**src/rtl/led_pattern_ctrl.sv**
```systemverilog
`default_nettype none
// ============================================================================
// Module      : led_pattern_ctrl
// Description : Multi-channel LED pattern engine with a shared tick prescaler.
//               Each channel runs OFF / ON / BLINK / BURST patterns, configured
//               through a valid/ready port with a single staging register.
// Revision    : 1.0 - initial release
// ============================================================================
module led_pattern_ctrl #(
    parameter int N_CH     = 4,
    parameter int CNT_W    = 16,
    parameter int PRESCALE = 1000,
    localparam int CH_W    = (N_CH > 1) ? $clog2(N_CH) : 1
) (
    input  logic             clk,
    input  logic             rst,
    input  logic             cfg_valid,
    output logic             cfg_ready,
    input  logic [CH_W-1:0]  cfg_ch,
    input  logic [1:0]       cfg_mode,
    input  logic [CNT_W-1:0] cfg_on,
    input  logic [CNT_W-1:0] cfg_off,
    input  logic [7:0]       cfg_count,
    output logic [N_CH-1:0]  led,
    output logic [N_CH-1:0]  busy,
    output logic [N_CH-1:0]  done
);

    localparam int         PS_W       = (PRESCALE > 1) ? $clog2(PRESCALE) : 1;
    localparam logic [PS_W-1:0] PS_LAST = PS_W'(PRESCALE - 1);
    localparam logic [1:0] MODE_OFF   = 2'b00;
    localparam logic [1:0] MODE_ON    = 2'b01;
    localparam logic [1:0] MODE_BLINK = 2'b10;

    typedef enum logic [2:0] {
        ST_IDLE  = 3'd0,
        ST_SOLID = 3'd1,
        ST_ON    = 3'd2,
        ST_OFF   = 3'd3,
        ST_DONE  = 3'd4
    } state_t;

    // ------------------------------------------------------------------------
    // Shared prescaler
    // ------------------------------------------------------------------------
    logic [PS_W-1:0] ps_q;
    logic            w_tick;

    assign w_tick = (ps_q == PS_LAST);

    // Free-running base-tick divider; never disturbed by configuration.
    always_ff @(posedge clk) begin
        if (rst) begin
            ps_q <= '0;
        end else if (w_tick) begin
            ps_q <= '0;
        end else begin
            ps_q <= ps_q + PS_W'(1);
        end
    end

    // ------------------------------------------------------------------------
    // Configuration handshake and staging register
    // ------------------------------------------------------------------------
    logic             ready_q;
    logic             stg_vld_q;
    logic [CH_W-1:0]  stg_ch_q;
    logic [1:0]       stg_mode_q;
    logic [CNT_W-1:0] stg_on_q;
    logic [CNT_W-1:0] stg_off_q;
    logic [7:0]       stg_count_q;
    logic             w_accept;

    assign w_accept  = cfg_valid & ready_q;
    assign cfg_ready = ready_q;

    // Capture one request; ready drops for the cycle the staged entry is applied.
    always_ff @(posedge clk) begin
        if (rst) begin
            ready_q     <= 1'b0;
            stg_vld_q   <= 1'b0;
            stg_ch_q    <= '0;
            stg_mode_q  <= MODE_OFF;
            stg_on_q    <= '0;
            stg_off_q   <= '0;
            stg_count_q <= '0;
        end else begin
            ready_q   <= ~w_accept;
            stg_vld_q <= w_accept;
            if (w_accept) begin
                stg_ch_q    <= cfg_ch;
                stg_mode_q  <= cfg_mode;
                // A zero-length phase is stretched to one tick.
                stg_on_q    <= (cfg_on  == '0) ? CNT_W'(1) : cfg_on;
                stg_off_q   <= (cfg_off == '0) ? CNT_W'(1) : cfg_off;
                stg_count_q <= cfg_count;
            end
        end
    end

    // ------------------------------------------------------------------------
    // Per-channel pattern FSMs
    // ------------------------------------------------------------------------
    for (genvar g = 0; g < N_CH; g++) begin : g_ch
        state_t           state_q, state_d;
        logic [CNT_W-1:0] cnt_q, cnt_d;
        logic [CNT_W-1:0] on_len_q, on_len_d;
        logic [CNT_W-1:0] off_len_q, off_len_d;
        logic [7:0]       pulse_q, pulse_d;
        logic             burst_q, burst_d;
        logic             done_ev_q, done_ev_d;
        logic             led_q, busy_q, done_q;
        logic             w_load;

        // Out-of-range channel indices never match, so they are dropped here.
        assign w_load = stg_vld_q && (stg_ch_q == CH_W'(g));

        // Next-state logic: a load always wins over tick-driven progress.
        always_comb begin
            state_d   = state_q;
            cnt_d     = cnt_q;
            on_len_d  = on_len_q;
            off_len_d = off_len_q;
            pulse_d   = pulse_q;
            burst_d   = burst_q;
            done_ev_d = 1'b0;
            if (w_load) begin
                on_len_d  = stg_on_q;
                off_len_d = stg_off_q;
                cnt_d     = stg_on_q;
                pulse_d   = stg_count_q;
                burst_d   = 1'b0;
                case (stg_mode_q)
                    MODE_OFF:   state_d = ST_IDLE;
                    MODE_ON:    state_d = ST_SOLID;
                    MODE_BLINK: state_d = ST_ON;
                    default: begin
                        burst_d = 1'b1;
                        if (stg_count_q == 8'd0) begin
                            state_d   = ST_DONE;
                            done_ev_d = 1'b1;
                        end else begin
                            state_d = ST_ON;
                        end
                    end
                endcase
            end else begin
                case (state_q)
                    ST_IDLE, ST_SOLID, ST_DONE: begin
                        state_d = state_q;
                    end
                    ST_ON: begin
                        if (w_tick) begin
                            if (cnt_q == CNT_W'(1)) begin
                                state_d = ST_OFF;
                                cnt_d   = off_len_q;
                            end else begin
                                cnt_d = cnt_q - CNT_W'(1);
                            end
                        end
                    end
                    ST_OFF: begin
                        if (w_tick) begin
                            if (cnt_q == CNT_W'(1)) begin
                                if (burst_q && (pulse_q == 8'd1)) begin
                                    pulse_d   = 8'd0;
                                    state_d   = ST_DONE;
                                    done_ev_d = 1'b1;
                                end else begin
                                    if (burst_q) begin
                                        pulse_d = pulse_q - 8'd1;
                                    end
                                    state_d = ST_ON;
                                    cnt_d   = on_len_q;
                                end
                            end else begin
                                cnt_d = cnt_q - CNT_W'(1);
                            end
                        end
                    end
                    default: begin
                        state_d = ST_IDLE;
                    end
                endcase
            end
        end

        // State register plus registered output decode one cycle behind.
        always_ff @(posedge clk) begin
            if (rst) begin
                state_q   <= ST_IDLE;
                cnt_q     <= '0;
                on_len_q  <= '0;
                off_len_q <= '0;
                pulse_q   <= '0;
                burst_q   <= 1'b0;
                done_ev_q <= 1'b0;
                led_q     <= 1'b0;
                busy_q    <= 1'b0;
                done_q    <= 1'b0;
            end else begin
                state_q   <= state_d;
                cnt_q     <= cnt_d;
                on_len_q  <= on_len_d;
                off_len_q <= off_len_d;
                pulse_q   <= pulse_d;
                burst_q   <= burst_d;
                done_ev_q <= done_ev_d;
                led_q     <= (state_q == ST_SOLID) || (state_q == ST_ON);
                busy_q    <= burst_q && ((state_q == ST_ON) || (state_q == ST_OFF));
                done_q    <= done_ev_q;
            end
        end

        assign led[g]  = led_q;
        assign busy[g] = busy_q;
        assign done[g] = done_q;
    end

endmodule
`default_nettype wire

```
**config.mk**
```make
export PLATFORM = asap7
export DESIGN_NAME = led_pattern_ctrl
export DESIGN_NICKNAME = d
export VERILOG_FILES = /design/src/rtl/led_pattern_ctrl.sv
export SDC_FILE = /design/constraint.sdc
export NUM_CORES = 1
export LEC_CHECK = 0
export ABC_AREA = 1
export BUFFER_PORTS_ARGS = -buffer_cell BUFx2_ASAP7_75t_R
export CAP_MARGIN = 20
export CELL_PAD_IN_SITES_DETAIL_PLACEMENT = 1
export CELL_PAD_IN_SITES_GLOBAL_PLACEMENT = 2
export CORE_ASPECT_RATIO = 0.8
export CORE_MARGIN = 0.75
export CORE_UTILIZATION = 30
export CORNER = TC
export DETAILED_ROUTE_END_ITERATION = 10
export PLACE_DENSITY = 0.77
export SLEW_MARGIN = 25
export SYNTH_ARGS = -nofsm -noshare
export SYNTH_HDL_FRONTEND = slang
export SYNTH_SLANG_ARGS = --single-unit
```
**constraint.sdc**
```tcl
# times in ps, capacitances in fF
create_clock -name clk -period 310 [get_ports clk]
set_input_delay 62 -clock clk [delete_from_list [all_inputs] [get_ports clk]]
set_output_delay 62 -clock clk [all_outputs]
set_load 5 [all_outputs]
```
==> results of run 1 <==
==> layer usage <==
layer,vias up,global-route usage [%]
M1,7540,-
M7,-,0
M3,872,16.7
M4,83,1.51
M6,0,0
M5,0,0.876
M2,11400,23.2
==> where the power goes <==
part / internal, mW / total (mW) / switching, mW
Sequential: 1.22 / 1.24 / 0.0196
Clock: 0.540 / 1.00 / 0.463
Combinational: 0.127 / 0.307 / 0.180
==> flip-flops by register name, summed over array words and instances (netlist names), 8 cells and up <==
signal          flops
g_ch.state_q       12
g_ch.on_len_q      64
ps_q               10
stg_count_q         8
g_ch.cnt_q         64
g_ch.pulse_q       32
stg_off_q          16
g_ch.off_len_q     64
stg_on_q           16
==> placed cells by master (no fill, tap or decap), types with 12 or more instances in the layout <==
cell	Yosys	routed
OAI21x1	106	106
NAND3x1	23	23
BUFx2	114	102
INVx1	222	218
BUFx6f	4	31
NAND2x1	269	266
NAND2x2	14	19
DFFHQNx1	312	311
OA21x2	110	110
NOR3x1	20	19
NOR2x1	271	267
AOI21x1	190	190
AND3x1	76	73
AO21x1	210	210
XOR2x2	42	42
BUFx3	10	147
AOI211x1	13	13
AND2x2	47	47
OR3x1	12	12
AO22x1	44	44
BUFx16f	0	17
==> cells by family after synthesis <==
logic type | count (synthesis) | synth area share [%]
buffers and inverters | 364 | 7.71
and+or+nand+nor | 768 | 27.0
AOI/OAI and AO/OA | 699 | 28.3
DFF | 312 | 34.1
xor gates and xnor gates | 49 | 2.94
==> synth_stat cells, types with 42 or more instances <==
cell,count
OAI21x1,106
NAND2x1,269
AND3x1,76
AOI21x1,190
INVx1,222
DFFHQNx1,312
AO22x1,44
XOR2x2,42
BUFx2,114
AO21x1,210
NOR2x1,271
AND2x2,47
OA21x2,110
==> worst paths after layout <==
check / from / end / slack [ps] / cells past startpoint
max: stg_ch_q[1]$_SDFFE_PP0P_ / g_ch[0].cnt_q[3]$_SDFFE_PP0P_ / 3 / 9
min reg2reg: g_ch[3].done_ev_q$_SDFF_PP0_ / g_ch[3].done_q$_SDFF_PP0_ / 49 / 1
max reg2reg: stg_ch_q[1]$_SDFFE_PP0P_ / g_ch[0].cnt_q[3]$_SDFFE_PP0P_ / 3 / 9
min: cfg_count[7] / stg_count_q[7]$_SDFFE_PP0P_ / 7 / 3
==> worst reg2reg max path, stage by stage (launching register included) <==
cell	delay, ps
DFFHQNx1	65
INVx2	19
NOR2x2	20
NAND2x2	33
INVx2	21
BUFx10	35
NAND2x2	52
OAI21x1	23
NOR3x1	18
NOR2x1	14
==> timing repair <==
item                                    CTS  global route
cloned                                    0             5
gates resized for setup                   8            32
hold buffers                             42             0
setup buffers                             3            23
hold endpoints to repair                 42             0
endpoints found under the setup margin   18            85
pin swaps                                 2            14
==> final cells by class <==
type	count	area share, %
multi-input combinational	1519	52.1
sequential	312	30.3
timing repair buffer	289	8.93
inverter	232	3.49
clock buffer	28	2.58
tap	246	2.39
clock inverter	5	0.262
==> run summary, run 1 <==
max_cap viols: 0
Post-Synthesis Cell Area: 267 um^2
crit-path max cell delay: 65 ps
Main synth FF type: DFFHQNx1
slowest stage cell, crit path: DFFHQNx1
number of port buffers: 59
Clock Latency Late Sink: 91 ps
Pwr Total: 2.55 mW
starting density of the core: 30.3%
DRC Markers: 0
CP Max Fanout: 40
Crit path buffers/inverters: 3
Worst Max-Slew Pin Slew: 135 ps
Lkg Pwr: 312 nW
area of the multi-input gates: 157 um^2
routed vias/inst: 7.55
Place WS: -10.5 ps
first-pass GRT wire length: 10,700 um
post-route minimum period: 307 ps
Post-Place Cells: 2,525
M4 wire length: 528 um
hold crit path type: input pin to flip-flop
Fin Setup TNS: 0 ps
CTS tree: done
area leader, netlist: DFFHQNx1
Synth Instances: 2,192
CTS Buf Count: 19
WL final: 7310 um
top post-synthesis cells by area: DFFHQNx1 34%, NOR2x1 8.9%, NAND2x1 8.8%
cells along the critical path: INVx2 > NOR2x2 > NAND2x2 > INVx2 > BUFx10 > NAND2x2 > OAI21x1 > NOR3x1 > NOR2x1
final instance count without filler cells: 2,631
WL M2: 3370 um
filler cell count: 4,972
chip width: 34.9 um
Yosys reg bits: 312
worst endpoint required time: 394 ps
clock buffer depth: 3
layout cell share with drive strength beyond 1: 25.1%
TritonRoute pass-1 iters: 4
setup ws final: 2.53 ps
mean post-synth cell area: 0.122 um^2
final-report hold violation count: 0
fin area: 301 um^2
# diodes: 0
Detail Route Antenna Nets: 0
endpoints failing setup: 0
Core ar.: 882 um^2
Yosys top cell area share: 34.1%
Achievable Freq: 3.25 GHz
Placer Congestion: 0.570
Iter 0 DRT Violations: 342
Rows: 98
post-synth cell types: 39
vias in the first global route: 18,100
Setup CP Type: flip-flop to flip-flop
Yosys warnings: 1
DP HPWL: 5420 um
Relative slew margins: 57.8%
DR WL M3: 3320 um
asr flop ratio synth: 0%
area growth from synthesis to layout: 12.5%
Reg area: 91.0 um^2
Worst EP arrival: 392 ps
Core Util, Final: 34.1%
syn nets: 2,239
largest net degree at the start of global routing: 56
Die ar.: 983 um^2
Final Skew: 8.98 ps
unrepaired setup endpoints after global routing: true
clk slew on worst S/H paths: 17 ps
routed len/inst: 2.78 um
boundary pin count: 60
pwr/cell area: 8480 nW/um^2
clk sink count: 312
Final nets: 2,420
Cell Area, Placed: 285 um^2
highest routed layer: M5
worst hold-check slack: 6.52 ps
CP delay by family, top: simple AND/OR/NAND/NOR gates
gr usage total: 8.70%
register area share after synthesis: 34.1%
via count: 19,900
CP startpoint kind: flip-flop
status: complete, no violations
Crit. End Element: flip-flop
fin crit share: 99.2%
Die Y: 28.2 um
Worst VDD drop: 4.17 mV
CTS H-Tree Depth: 1
Root Buffer: BUFx8
grt total ovfl: 0
Final Max Tran Viols: 0
(Power assumes the default switching activity.)
==> run 2: changes to the inputs <==
--- a/config.mk
+++ b/config.mk
@@ -15,6 +15,7 @@
 export CORE_UTILIZATION = 30
 export CORNER = TC
 export DETAILED_ROUTE_END_ITERATION = 10
+export MAX_ROUTING_LAYER = M5
 export PLACE_DENSITY = 0.77
 export SLEW_MARGIN = 25
 export SYNTH_ARGS = -nofsm -noshare
==> run 2 against run 1 <==
Combinational power is essentially flat. Sequential power hardly changed. Sequential share of layout area about the same. Utilization is essentially flat. Hold slack better by 0.55 ps. Wire length shrank 1.0%. Critical endpoint is now g_ch[0].cnt_q[12]$_SDFFE_PP0P_. Largest power group unchanged.
==> run summary, run 2 (synthesized netlist as in run 1, its figures left out) <==
Relative slew margins: 57.9% (about the same)
Final Skew: 9.35 ps (+0.377 ps)
CP startpoint kind: flip-flop
largest registers: g_ch.cnt_q: 64 flops, g_ch.off_len_q: 64 flops, g_ch.on_len_q: 64 flops
area growth from synthesis to layout: 12.4%
clk slew on worst S/H paths: 17 ps (about the same)
Hold Crit Depth: 3 (unchanged)
clock buffer depth: 3 (unchanged)
boundary pin count: 60 (unchanged)
status: complete, no violations
starting density of the core: 30.3% (unchanged)
Final nets: 2,413 (-0.29%)
CTS Buf Count: 19 (unchanged)
hold crit path type: input pin to flip-flop
CP Max Fanout: 40 (unchanged)
FF-to-FF Start: stg_ch_q[1]$_SDFFE_PP0P_
commonest non-fill, non-tap cells in the layout: 311 x DFFHQNx1, 265 x NOR2x1, 263 x NAND2x1
Setup CP Type: flip-flop to flip-flop
worst setup path start: stg_ch_q[1]$_SDFFE_PP0P_
chip width: 34.9 um (unchanged)
endpoints failing setup: 0 (unchanged)
Crit. End Element: flip-flop
Die Y: 28.2 um (unchanged)
fin crit share: 98.3% (-0.92 points)
Worst EP arrival: 388 ps (-3 ps)
worst endpoint required time: 394 ps (about the same)
DR WL M3: 3300 um (-0.39%)
most common cell after layout, fill and taps aside: DFFHQNx1
FF-to-FF End: g_ch[0].cnt_q[12]$_SDFFE_PP0P_
DRC Markers: 0 (unchanged)
Iter 0 DRT Violations: 348 (+1.8%)
Achievable Freq: 3.28 GHz (+0.94%)
Rows: 98 (unchanged)
highest routed layer: M5
DP HPWL: 5430 um (+0.23%)
unrepaired setup endpoints after global routing: true
routed vias/inst: 7.47 (-0.96%)
largest net degree at the start of global routing: 56 (unchanged)
CTS tree: done
Die ar.: 983 um^2 (unchanged)
grt total ovfl: 0 (unchanged)
Pwr Total: 2.56 mW (+0.53%)
Root Buffer: BUFx8
Clock Latency Late Sink: 90 ps (about the same)
Worst R2R Setup Slack: 5 ps (+3 ps)
via count: 19,600 (-1.2%)
Core ar.: 882 um^2 (unchanged)
Worst VDD drop: 3.69 mV (-11%)
vias in the first global route: 18,200 (+0.19%)
Detail Route Antenna Nets: 0 (unchanged)
final-report hold violation count: 0 (unchanged)
number of port buffers: 59 (unchanged)
first-pass GRT wire length: 10,700 um (-0.22%)
TritonRoute pass-1 iters: 4 (unchanged)
WL final: 7240 um (-1.0%)
M4 wire length: 461 um (-13%)
Placer Congestion: 0.626 (+10%)
worst hold-check slack: 7.06 ps (+0.546 ps)
routed len/inst: 2.76 um (-0.73%)
clk sink count: 312 (unchanged)
hold path start: cfg_count[7]
pwr/cell area: 8540 nW/um^2 (+0.63%)
WL M2: 3380 um (+0.30%)
R2R cell count: 9 (unchanged)
Hold Path End: stg_count_q[7]$_SDFFE_PP0P_
Cell Area, Placed: 285 um^2 (about the same)
Final Max Tran Viols: 0 (unchanged)
Worst Max-Slew Pin Slew: 135 ps (-0.0308 ps)
gr usage total: 11.3% (+2.6 points)
layout cell share with drive strength beyond 1: 25.0% (-0.14 points)
fin area: 300 um^2 (-0.11%)
# diodes: 0 (unchanged)
max_cap viols: 0 (unchanged)
post-route minimum period: 305 ps (-2.87 ps)
Lkg Pwr: 310 nW (-0.52%)
CTS H-Tree Depth: 1 (unchanged)
==> run 2: cell types whose count changed in the layout (fill, tap and decap cells not counted), moves of 2 or more <==
cell	change
INVx5	-2
AND3x2	-3
BUFx6f	+3
BUFx3	-5
NAND2x2	+2
AND3x1	+3
BUFx4f	-3
NOR2x2	+2
NOR2x1	-2
NAND2x1	-3
==> run 2: worst max path at each step <==
stage | to | slack [ps] | depth (start not counted)
3_5_place_dp | g_ch[2].cnt_q[0]$_SDFFE_PP0P_ | -12 | 10
5_1_grt | g_ch[2].cnt_q[5]$_SDFFE_PP0P_ | -7 | 10
4_1_cts | g_ch[2].cnt_q[0]$_SDFFE_PP0P_ | -0.9 | 10
6_report | g_ch[0].cnt_q[12]$_SDFFE_PP0P_ | 5 | 9
2_1_floorplan | g_ch[2].pulse_q[5]$_SDFFE_PP0P_ | 1 | 9
3_3_place_gp | g_ch[1].pulse_q[0]$_SDFFE_PP0P_ | -2 | 9
==> run 2: timing repair <==
action	4_1_cts	5_1_grt
setup endpoints to repair	39	81
setup buffers	4	16
gates cloned	0	2
resized for setup	6	30
hold buffers	42	0
endpoints found under the hold margin	42	0
pin swaps	4	23
==> run 2: cell type report <==
class / instances / area [um^2]
clock buffer: 29 / 8.14
clock inverter: 4 / 0.787
timing repair buffer: 283 / 26.0
sequential: 312 / 91.0
tap: 246 / 7.17
inverter: 232 / 10.5
fill: 5029 / 581
multi-input combinational: 1518 / 157
==> run 2: layer usage <==
metal / vias up / global-route usage, %
M7: - / -
M6: 0 / -
M5: 0 / 0.840
M4: 88 / 1.29
M3: 797 / 16.7
M2: 11200 / 23.2
M1: 7525 / -
==> run 2: power by group <==
group,internal [mW],switching [mW]
clock,0.564,0.453
combinational,0.126,0.179
sequential,1.22,0.0197
==> run 2: critical path: stages, from the launching register on <==
cell,delay (ps)
DFFHQNx1,65
INVx2,19
NOR2x2,19
NAND2x2,26
INVx2,15
BUFx8,37
NAND2x1,41
NAND2x1,15
NOR2x1,17
NOR2x1,14
==> run 2: through the flow <==
stage          worst slack, ps  util (%)  cells  setup TNS (ps)
2_1_floorplan             1.05         -   2192               0
3_3_place_gp             -2.47      32.3   2527           -13.6
3_5_place_dp             -11.8      32.3   2527            -103
4_1_cts                 -0.868      33.7   2606          -0.868
5_1_grt                  -7.13      34.1   2624           -89.6
6_report                  5.40      34.1   2624               0
